$ cat config.mk
export PLATFORM = ihp-sg13g2
export DESIGN_NAME = fb_pixel_writer
export DESIGN_NICKNAME = d
export VERILOG_FILES = /design/src/rtl/fb_pixel_writer.sv
export SDC_FILE = /design/constraint.sdc
export NUM_CORES = 1
export LEC_CHECK = 0
export BUFFER_PORTS_ARGS = -buffer_cell sg13g2_buf_2
export CAP_MARGIN = 10
export CORE_ASPECT_RATIO = 1.25
export CORE_MARGIN = 25
export CORE_UTILIZATION = 35
export DETAILED_ROUTE_END_ITERATION = 12
export GPL_ROUTABILITY_DRIVEN = 0
export PLACE_DENSITY = 0.59
export SYNTH_ARGS = -nofsm -noshare
export SYNTH_HDL_FRONTEND = slang
export SYNTH_SLANG_ARGS = --single-unit
$ cat constraint.sdc
create_clock -name clk_in -period 2.8 [get_ports clk_in]
set_input_delay 0.14 -clock clk_in [delete_from_list [all_inputs] [get_ports clk_in]]
set_output_delay 0.14 -clock clk_in [all_outputs]
set_load 0.005 [all_outputs]
$ cat src/rtl/fb_pixel_writer.sv
// Framebuffer write-port driver: clears the screen, then draws rasterised pixels.
// Optional double buffering via FB_DOUBLE_BUFFER_EN (adds a bank bit and display_bank_out).
module fb_pixel_writer #(
    parameter int WIDTH     = 1024,
    parameter int HEIGHT    = 720,
    parameter int TRIANGLES = 72,
    parameter int ADDR_W    = $clog2(WIDTH * HEIGHT)
) (
    input  logic              clk_in,
    input  logic              rst_in,
    input  logic              frame_start_in,
    input  logic [23:0]       clear_color_in,
    input  logic              tri_color_valid_in,
    input  logic [23:0]       tri_color_in,
    input  logic              pixel_valid_in,
    input  logic [19:0]       pixel_in,
    input  logic              last_in,
    output logic              ready_out,
    output logic              wr_en_out,
`ifdef FB_DOUBLE_BUFFER_EN
    output logic [ADDR_W:0]   wr_addr_out,
    output logic              display_bank_out,
`else
    output logic [ADDR_W-1:0] wr_addr_out,
`endif
    output logic [23:0]       wr_data_out,
    output logic              frame_done_out,
    output logic [19:0]       pixel_count_out,
    output logic              dropped_out
);

`ifdef FB_DOUBLE_BUFFER_EN
    localparam int OUT_AW = ADDR_W + 1;
`else
    localparam int OUT_AW = ADDR_W;
`endif
    localparam int TRI_W = $clog2(TRIANGLES + 1);
    localparam logic [TRI_W-1:0]  TRI_LIM   = TRI_W'(TRIANGLES);
    localparam logic [ADDR_W-1:0] LAST_ADDR = ADDR_W'(WIDTH * HEIGHT - 1);
    localparam logic [10:0]       X_LIM     = 11'(WIDTH);
    localparam logic [10:0]       Y_LIM     = 11'(HEIGHT);

    typedef enum logic [1:0] {IDLE, CLEAR, DRAW, DONE} state_t;

    state_t             state, state_n;
    logic [ADDR_W-1:0]  clr_addr, clr_addr_n;
    logic [23:0]        clear_color, clear_color_n;
    logic [23:0]        tri_color, tri_color_n;
    logic [TRI_W-1:0]   tri_cnt, tri_cnt_n;
    logic               last_q;
    logic               last_rise;
    logic               wr_en_n, ready_n, done_n, dropped_n;
    logic [OUT_AW-1:0]  wr_addr_n;
    logic [23:0]        wr_data_n;
    logic [19:0]        pix_cnt_n;
    logic [9:0]         px_x, px_y;
    logic               in_bounds;
    logic [ADDR_W-1:0]  pix_addr;
    logic [OUT_AW-1:0]  sweep_full, pix_full;

    assign px_x      = pixel_in[19:10];
    assign px_y      = pixel_in[9:0];
    assign in_bounds = ({1'b0, px_x} < X_LIM) && ({1'b0, px_y} < Y_LIM);
    assign pix_addr  = ADDR_W'(px_x) + ADDR_W'(px_y) * ADDR_W'(WIDTH);
    assign last_rise = last_in & ~last_q;

    // Writes always target the bank not being displayed
`ifdef FB_DOUBLE_BUFFER_EN
    assign sweep_full = {~display_bank_out, clr_addr};
    assign pix_full   = {~display_bank_out, pix_addr};
`else
    assign sweep_full = clr_addr;
    assign pix_full   = pix_addr;
`endif

    always_ff @(posedge clk_in or posedge rst_in) begin
        if (rst_in) state <= IDLE;
        else        state <= state_n;
    end

    always_comb begin
        state_n       = state;
        clr_addr_n    = clr_addr;
        clear_color_n = clear_color;
        tri_color_n   = tri_color_valid_in ? tri_color_in : tri_color;
        tri_cnt_n     = tri_cnt;
        wr_en_n       = 1'b0;
        wr_addr_n     = wr_addr_out;
        wr_data_n     = wr_data_out;
        pix_cnt_n     = pixel_count_out;
        dropped_n     = dropped_out;
        unique case (state)
            IDLE: begin
                if (frame_start_in) begin
                    clear_color_n = clear_color_in;
                    clr_addr_n    = '0;
                    tri_cnt_n     = '0;
                    pix_cnt_n     = '0;
                    dropped_n     = 1'b0;
                    state_n       = CLEAR;
                end else if (pixel_valid_in) begin
                    dropped_n = 1'b1;
                end
            end
            CLEAR: begin
                wr_en_n    = 1'b1;
                wr_addr_n  = sweep_full;
                wr_data_n  = clear_color;
                clr_addr_n = clr_addr + ADDR_W'(1);
                if (pixel_valid_in) dropped_n = 1'b1;
                if (clr_addr == LAST_ADDR) state_n = DRAW;
            end
            DRAW: begin
                if (pixel_valid_in) begin
                    if (in_bounds) begin
                        wr_en_n   = 1'b1;
                        wr_addr_n = pix_full;
                        wr_data_n = tri_color;
                        if (pixel_count_out != '1)
                            pix_cnt_n = pixel_count_out + 20'd1;
                    end else begin
                        dropped_n = 1'b1;
                    end
                end
                if (last_rise) begin
                    tri_cnt_n = tri_cnt + TRI_W'(1);
                    if (tri_cnt_n == TRI_LIM) state_n = DONE;
                end
            end
            DONE: begin
                if (pixel_valid_in) dropped_n = 1'b1;
                state_n = IDLE;
            end
            default: state_n = IDLE;
        endcase
        ready_n = (state_n == DRAW);
        done_n  = (state_n == DONE);
    end

    always_ff @(posedge clk_in or posedge rst_in) begin
        if (rst_in) begin
            clr_addr        <= '0;
            clear_color     <= '0;
            tri_color       <= '0;
            tri_cnt         <= '0;
            last_q          <= 1'b0;
            ready_out       <= 1'b0;
            wr_en_out       <= 1'b0;
            wr_addr_out     <= '0;
            wr_data_out     <= '0;
            frame_done_out  <= 1'b0;
            pixel_count_out <= '0;
            dropped_out     <= 1'b0;
        end else begin
            clr_addr        <= clr_addr_n;
            clear_color     <= clear_color_n;
            tri_color       <= tri_color_n;
            tri_cnt         <= tri_cnt_n;
            last_q          <= last_in;
            ready_out       <= ready_n;
            wr_en_out       <= wr_en_n;
            wr_addr_out     <= wr_addr_n;
            wr_data_out     <= wr_data_n;
            frame_done_out  <= done_n;
            pixel_count_out <= pix_cnt_n;
            dropped_out     <= dropped_n;
        end
    end

`ifdef FB_DOUBLE_BUFFER_EN
    always_ff @(posedge clk_in or posedge rst_in) begin
        if (rst_in)      display_bank_out <= 1'b0;
        else if (done_n) display_bank_out <= ~display_bank_out;
    end
`endif

endmodule

==> load_flow_metrics.sql, run 1 <==
INSERT INTO impl_metrics (metric_group, metric, value, unit) VALUES
('run_status', 'status', 'complete, but fails checks', ''),
('run_status', 'violations', 'fanout limit', ''),
('routing', 'routed-wl-metal3', '11800', 'um'),
('place', 'area_after_detailed_placement', '13900', 'um2'),
('timing', 'grt_setup_unrepaired', 'no', ''),
('critical_path', 'r2r_slack', '0.85', 'ns'),
('layout', 'layout.cell_area.non_filler', '16300', 'um2'),
('floorplanning', 'std_cell_rows', '55', ''),
('timing', 'finalHoldWorstSlack', '0.0380', 'ns'),
('min_path', 'hold_path_class', 'in -> reg', ''),
('grt', 'globalRouteTotalUtil', '0.0650', ''),
('layout', 'area_growth_synth_to_finish', '29.6', '%'),
('floorplanning', 'io_pins', '142', ''),
('clocking', 'htree_levels', '5', ''),
('layout', 'final_util', '0.464', ''),
('layout', 'nFillCells', '1985', ''),
('clocking', 'post_cts.resized_instances', '0', ''),
('place', 'port_buffers', '141', ''),
('routing', 'dr.max_layer_used', 'Metal5', ''),
('critical_path', 'worstSetupEndpointType', 'flop', ''),
('clocking', 'clk-insertion-delay-late', '0.37', 'ns'),
('critical_path', 'crit_arrival', '2.20', 'ns'),
('floorplanning', 'die_w', '220', 'um'),
('yosys', 'syn-mean-instance-area', '21.5', 'um2'),
('yosys', 'yosysSeqAreaShare', '0.568', ''),
('place', 'dp_hpwl', '21300', 'um'),
('power_and_ir_drop', 'power.leakage', '1310', 'nW'),
('min_path', 'worst_hold_path.endpoint', 'tri_color[5]$_DFFE_PP0P_', ''),
('timing', 'finalMaxSlewViolations', '0', ''),
('timing', 'maximum_clock_skew_at_final_layout', '0.00941', 'ns'),
('routing', 'metal4_length', '400', 'um'),
('floorplanning', 'tapcell_count', '0', ''),
('critical_path', 'rr_worst_depth', '7', ''),
('grt', 'grt_pass1_vias', '5686', ''),
('routing', 'vias', '5330', ''),
('routing', 'drc_errors', '0', ''),
('routing', 'ant_nets', '0', ''),
('timing', 'finalCritPeriodShare', '0.695', ''),
('grt', 'number_of_antenna_violations_at_the_first_check_in_global_routing', '0', ''),
('critical_path', 'critical_path_maximum_fanout', '8', ''),
('critical_path', 'timing_worst_setup_path_type', 'reg -> reg', ''),
('yosys', 'yosys_warnings', '1', ''),
('grt', 'global_route.overflow_total', '0', ''),
('layout', 'antenna_cells', '0', ''),
('critical_path', 'crit_chain', 'nor2b_1 -> nand2_1 -> a21oi_1 -> nand2b_1 -> buf_2 -> buf_1 -> mux2_1', ''),
('floorplanning', 'core_region_area', '35100', 'um2'),
('yosys', 'postSynthCellCount', '586', ''),
('layout', 'final_layout_size_suffix_gt1_frac', '0.231', ''),
('floorplanning', 'floorplan.initialDensity', '0.358', ''),
('clocking', 'clock_path_buffers', '3', ''),
('routing', 'wire_length_on_metal2', '16000', 'um'),
('clocking', 'postCtsHoldBufs', '50', ''),
('yosys', 'ys_seq_elements', '146', ''),
('routing', 'aggregate_routed_wire_length', '28200', 'um'),
('clocking', 'clk_pin_slew_worst_paths', '0.02', 'ns'),
('routing', 'post_detailed_route_via_to_cell_ratio', '6.20', ''),
('min_path', 'hold_depth', '2', ''),
('timing', 'final_period_minus_worst_setup_slack', '1.95', 'ns'),
('clocking', 'cts_made_buffers', '49', ''),
('power_and_ir_drop', 'ratio_of_total_power_to_cell_area', '375', 'nW/um2'),
('routing', 'firstDrtPassIters', '5', ''),
('timing', 'fmaxAchievable', '514', 'MHz'),
('layout', 'finish.net_count', '921', ''),
('timing', 'finalHoldViolCount', '0', ''),
('timing', 'fanout_violations', '1', ''),
('grt', 'grt_start_max_net_pins', '17', ''),
('critical_path', 'timing.critical_path.slowest_cell_delay', '0.35', 'ns'),
('clocking', 'cts_sinks', '146', ''),
('power_and_ir_drop', 'max-vdd-ir-drop', '0.00362', 'V'),
('timing', 'slew_headroom', '0.818', ''),
('critical_path', 'rr_startpoint', 'state[1]$_DFF_PP0_', '');
[sequential cells by signal, summed over array words and instances (netlist names), 2 cells and up]
name and cells:
clear_color 24, tri_color 24, wr_data_out 24, clr_addr 20, pixel_count_out 20, wr_addr_out 20
tri_cnt 7, state 2
[placed cells by master (no fill, tap or decap), types with 3 or more instances in the layout]
cell and instances:
nand4_1 19, buf_1 58, a21o_1 8, nor2_1 35, mux2_1 145, xor2_1 6
nand2b_1 6, a22oi_1 11, nand3b_1 6, inv_1 34, and3_1 7, dfrbpq_1 146
dlygate4sd3_1 50, nor4_1 3, or2_1 3, nor3_1 6, a21oi_1 10, nand2_1 25
buf_8 33, nand3_1 35, o21ai_1 21, nor2b_1 9, nor4_2 3, buf_16 16
mux2_2 3, buf_2 142, and2_1 7, or3_1 4
[layout make-up]
cell class	instances	area share
Timing Repair Buffer	250	0.155
Inverter	21	0.00712
Clock inverter	14	0.00467
Multi-Input combinational cell	379	0.303
Sequential cell	146	0.438
Clock buffer	49	0.0922
[cell usage after synthesis (all sizes together)]
library cell / n / area (um2)
nor4: 6 / 98.0
nand2b: 6 / 54.4
and3: 7 / 88.9
a221oi: 2 / 29.0
or2: 3 / 27.2
and2: 7 / 63.5
a21o: 8 / 102
nor2: 35 / 254
nor3: 6 / 54.4
buf: 40 / 385
nand2: 25 / 181
a21oi: 10 / 90.7
and4: 2 / 29.0
xnor2: 2 / 29.0
inv: 21 / 114
or4: 1 / 14.5
a22oi: 11 / 119
nand3: 35 / 318
dfrbpq: 146 / 7150
mux2: 148 / 2690
o21ai: 21 / 191
nand3b: 6 / 76.2
nor2b: 9 / 81.6
nand4: 19 / 207
or3: 4 / 50.8
xor2: 6 / 87.1
[stage by stage]
step	setup slack (ns)	cells
4_1_cts	0.814	859
2_1_floorplan	1.18	586
5_1_grt	0.656	859
3_5_place_dp	0.820	746
3_3_place_gp	0.905	746
6_report	0.855	859
[worst max-delay path: cells and delay by family (launching register included)]
family	cells	cell delay [ns]
AO/OA/AOI/OAI	1	0.19
AND/OR/NAND/NOR	3	0.75
buffers and inverters	2	0.45
flip-flops	1	0.22
multiplexers	1	0.21
[worst max-delay path by stage]
stage,start,slack [ns],cells after the start,end
floorplan,rst_in,1.18,1,clear_color[0]$_DFFE_PP0P_
global placement,state[1]$_DFF_PP0_,0.90,7,wr_data_out[0]$_DFFE_PP0P_
detailed placement,state[1]$_DFF_PP0_,0.82,7,wr_data_out[23]$_DFFE_PP0P_
CTS,state[1]$_DFF_PP0_,0.81,7,wr_addr_out[9]$_DFFE_PP0P_
global route,state[1]$_DFF_PP0_,0.66,7,wr_addr_out[9]$_DFFE_PP0P_
finish,state[1]$_DFF_PP0_,0.85,7,wr_addr_out[9]$_DFFE_PP0P_
[routing by layer]
metal   track usage  vias up
Metal5            0        -
Metal4     0.000304        3
Metal3       0.0966       74
Metal2        0.171     2515
Metal1            -     2738
[power breakdown]
part,switching (mW),internal [mW]
combinational,0.168,0.286
clock,0.733,1.71
sequential,0.129,3.10
[logic make-up (layout without fill, tap and decap cells)]
kind of cell	Yosys count	in the layout	synth area share
DFF	146	146	0.568
buffers and inverters	61	334	0.0396
muxes	148	148	0.214
and+or+nand+nor	171	171	0.127
xor gates and xnor gates	8	8	0.00922
AOI/OAI and AO/OA	52	52	0.0422
(Power assumes the default switching activity.)
==> inputs of run 2 (changes only) <==
==> constraint.sdc (replaced) <==
create_clock -name clk_in -period 1.7 [get_ports clk_in]
set_input_delay 0.085 -clock clk_in [delete_from_list [all_inputs] [get_ports clk_in]]
set_output_delay 0.085 -clock clk_in [all_outputs]
set_load 0.005 [all_outputs]
==> load_flow_metrics.sql, run 2 (synthesized netlist as in run 1, its figures left out) <==
INSERT INTO impl_metrics (metric_group, metric, value, unit) VALUES
('run_status', 'status', 'complete, but fails checks', ''),
('run_status', 'violations', 'fanout limit', ''),
('timing', 'final-setup-viol-count', '0', ''),
('critical_path', 'timing_worst_setup_path_type', 'reg -> reg', ''),
('timing', 'final_period_minus_worst_setup_slack', '1.56', 'ns'),
('clocking', 'clk_pin_slew_worst_paths', '0.03', 'ns'),
('clocking', 'cts_made_buffers', '49', ''),
('routing', 'drc_errors', '0', ''),
('routing', 'detail_route.iter0.violations', '275', ''),
('critical_path', 'worstSetupEndpointType', 'flop', ''),
('power_and_ir_drop', 'total_power', '10.2', 'mW'),
('critical_path', 'critical-path-top-delay-family', 'simple AND/OR/NAND/NOR gates', ''),
('critical_path', 'highest_delay_cell_along_the_critical_path', 'nand4_1', ''),
('timing', 'maximum_clock_skew_at_final_layout', '0.0298', 'ns'),
('routing', 'vias', '5378', ''),
('clocking', 'clock_path_buffers', '3', ''),
('layout', 'mostFrequentLayoutCells', 'buf_2, dfrbpq_1, mux2_1', ''),
('place', 'dp_hpwl', '21700', 'um'),
('floorplanning', 'die_boundary_height', '262', 'um'),
('timing', 'fin_tns_setup', '0', 'ns'),
('layout', 'layout_top_registers', 'clear_color (24), tri_color (24), wr_data_out (24)', ''),
('routing', 'wl_per_cell', '31.9', 'um'),
('grt', 'global_route.overflow_total', '0', ''),
('timing', 'finalHoldWorstSlack', '0.0505', 'ns'),
('layout', 'final_util', '0.479', ''),
('critical_path', 'crit_chain', 'nand4_1 -> nor4_2 -> buf_1 -> buf_1 -> nand4_1 -> or4_1 -> nand3_1', ''),
('power_and_ir_drop', 'ratio_of_total_power_to_cell_area', '603', 'nW/um2'),
('clocking', 'clock-root-buffer', 'buf_8', ''),
('timing', 'worstMarginPinSlew', '0.304', 'ns'),
('timing', 'fanout_violations', '1', ''),
('grt', 'grt_start_max_net_pins', '17', ''),
('min_path', 'hold_path_class', 'in -> reg', ''),
('critical_path', 'cp.required', '1.97', 'ns'),
('routing', 'firstDrtPassIters', '4', ''),
('timing', 'grt_setup_unrepaired', 'no', ''),
('floorplanning', 'die_w', '220', 'um'),
('timing', 'finalHoldViolCount', '0', ''),
('clocking', 'htree_levels', '5', ''),
('floorplanning', 'std_cell_rows', '55', ''),
('routing', 'wire_length_on_metal2', '16700', 'um'),
('layout', 'final_layout_size_suffix_gt1_frac', '0.237', ''),
('floorplanning', 'die_outline_area', '57500', 'um2'),
('layout', 'antenna_cells', '0', ''),
('place', 'port_buffers', '141', ''),
('floorplanning', 'floorplan.initialDensity', '0.358', ''),
('power_and_ir_drop', 'max-vdd-ir-drop', '0.00562', 'V'),
('routing', 'aggregate_routed_wire_length', '28600', 'um'),
('grt', 'globalRouteTotalUtil', '0.0663', ''),
('power_and_ir_drop', 'power.leakage', '1280', 'nW'),
('critical_path', 'critical_path_maximum_fanout', '8', ''),
('flow_run', 'maxCapViolCount', '0', ''),
('critical_path', 'critical_path.n_buffers_inverters', '2', ''),
('grt', 'grt_pass1_vias', '5754', ''),
('clocking', 'clk-insertion-delay-late', '0.39', 'ns'),
('clocking', 'cts_sinks', '146', ''),
('layout', 'area_growth_synth_to_finish', '33.7', '%'),
('grt', 'number_of_antenna_violations_at_the_first_check_in_global_routing', '0', ''),
('grt', 'grt_pass1_wl', '43000', 'um'),
('timing', 'finalCritPeriodShare', '0.918', ''),
('critical_path', 'crit_arrival', '1.83', 'ns'),
('timing', 'fmaxAchievable', '641', 'MHz'),
('floorplanning', 'tapcell_count', '0', ''),
('layout', 'finish.net_count', '958', ''),
('routing', 'metal4_length', '307', 'um'),
('layout', 'final_common_cell', 'buf_2', ''),
('critical_path', 'crit_path_start_kind', 'flop', ''),
('critical_path', 'timing.critical_path.slowest_cell_delay', '0.24', 'ns'),
('routing', 'ant_nets', '0', ''),
('floorplanning', 'io_pins', '142', ''),
('routing', 'post_detailed_route_via_to_cell_ratio', '6.00', ''),
('timing', 'slew_headroom', '0.879', ''),
('clocking', 'clock_tree_from_tritoncts', 'done', ''),
('floorplanning', 'core_region_area', '35100', 'um2'),
('timing', 'finalMaxSlewViolations', '0', ''),
('routing', 'routed-wl-metal3', '11600', 'um');
-- run 2: changes by cell type in the layout (fill, tap and decap cells not counted), sizes merged --
cell | before | now
dlygate4sd3 | 50 | 70
buf | 249 | 266
-- run 2: per-stage QoR --
| stage | worst slack [ns] | area [um2] | cells |
|---|---|---|---|
| 2_1_floorplan | 0.136 | 12600 | 586 |
| 3_3_place_gp | 0.160 | 14100 | 760 |
| 3_5_place_dp | 0.117 | 14100 | 760 |
| 4_1_cts | 0.102 | 16800 | 892 |
| 5_1_grt | 0.00128 | 16800 | 896 |
| 6_report | 0.140 | 16800 | 896 |
-- run 2: final timing paths --
path                                           startpoint                              end  slack [ns]  depth (start not counted)
max in group asynchronous                          rst_in         clr_addr[14]$_DFFE_PP0P_        0.72                          6
min reg2reg                   clear_color[19]$_DFFE_PP0P_      clear_color[19]$_DFFE_PP0P_        0.31                          1
max reg2reg                pixel_count_out[0]$_DFFE_PP0P_  pixel_count_out[17]$_DFFE_PP0P_        0.14                          7
min                                           pixel_in[8]      wr_addr_out[18]$_DFFE_PP0P_        0.05                          3
max                        pixel_count_out[0]$_DFFE_PP0P_  pixel_count_out[17]$_DFFE_PP0P_        0.14                          7
min in group asynchronous                          rst_in       clear_color[3]$_DFFE_PP0P_        0.37                          3
-- run 2: metal layers --
metal	share of wire	global-route usage	up-vias
Metal2	0.58	0.180	2489
Metal1	-	-	2817
Metal4	0.011	0.000380	0
Metal5	0	0	-
Metal3	0.41	0.0942	72
-- run 2: area by class of cell --
cell class                 count  area, um2
clock buffer                  49       1500
sequential                   146       7150
fill                        1959      18300
inverter                      21        116
multi-input combinational    379       4940
clock inverter                14       76.2
timing repair buffer         287       3040
-- run 2: power by group --
part	internal (mW)	switching, mW
Sequential	5.10	0.207
Combinational	0.501	0.290
Clock	2.81	1.24
Total	8.42	1.74
-- run 2: tightest hold or removal path, cell delays in order --
cell    delay (ns)
buf_2         0.07
mux2_1        0.10
mux2_1        0.10
-- run 2: what timing repair did --
| action | in CTS | in global routing |
|---|---|---|
| endpoints found under the setup margin | 0 | 5 |
| setup buffers | 0 | 3 |
| hold buffers | 69 | 1 |
| endpoints found under the hold margin | 67 | 1 |
| resized for setup | 0 | 2 |
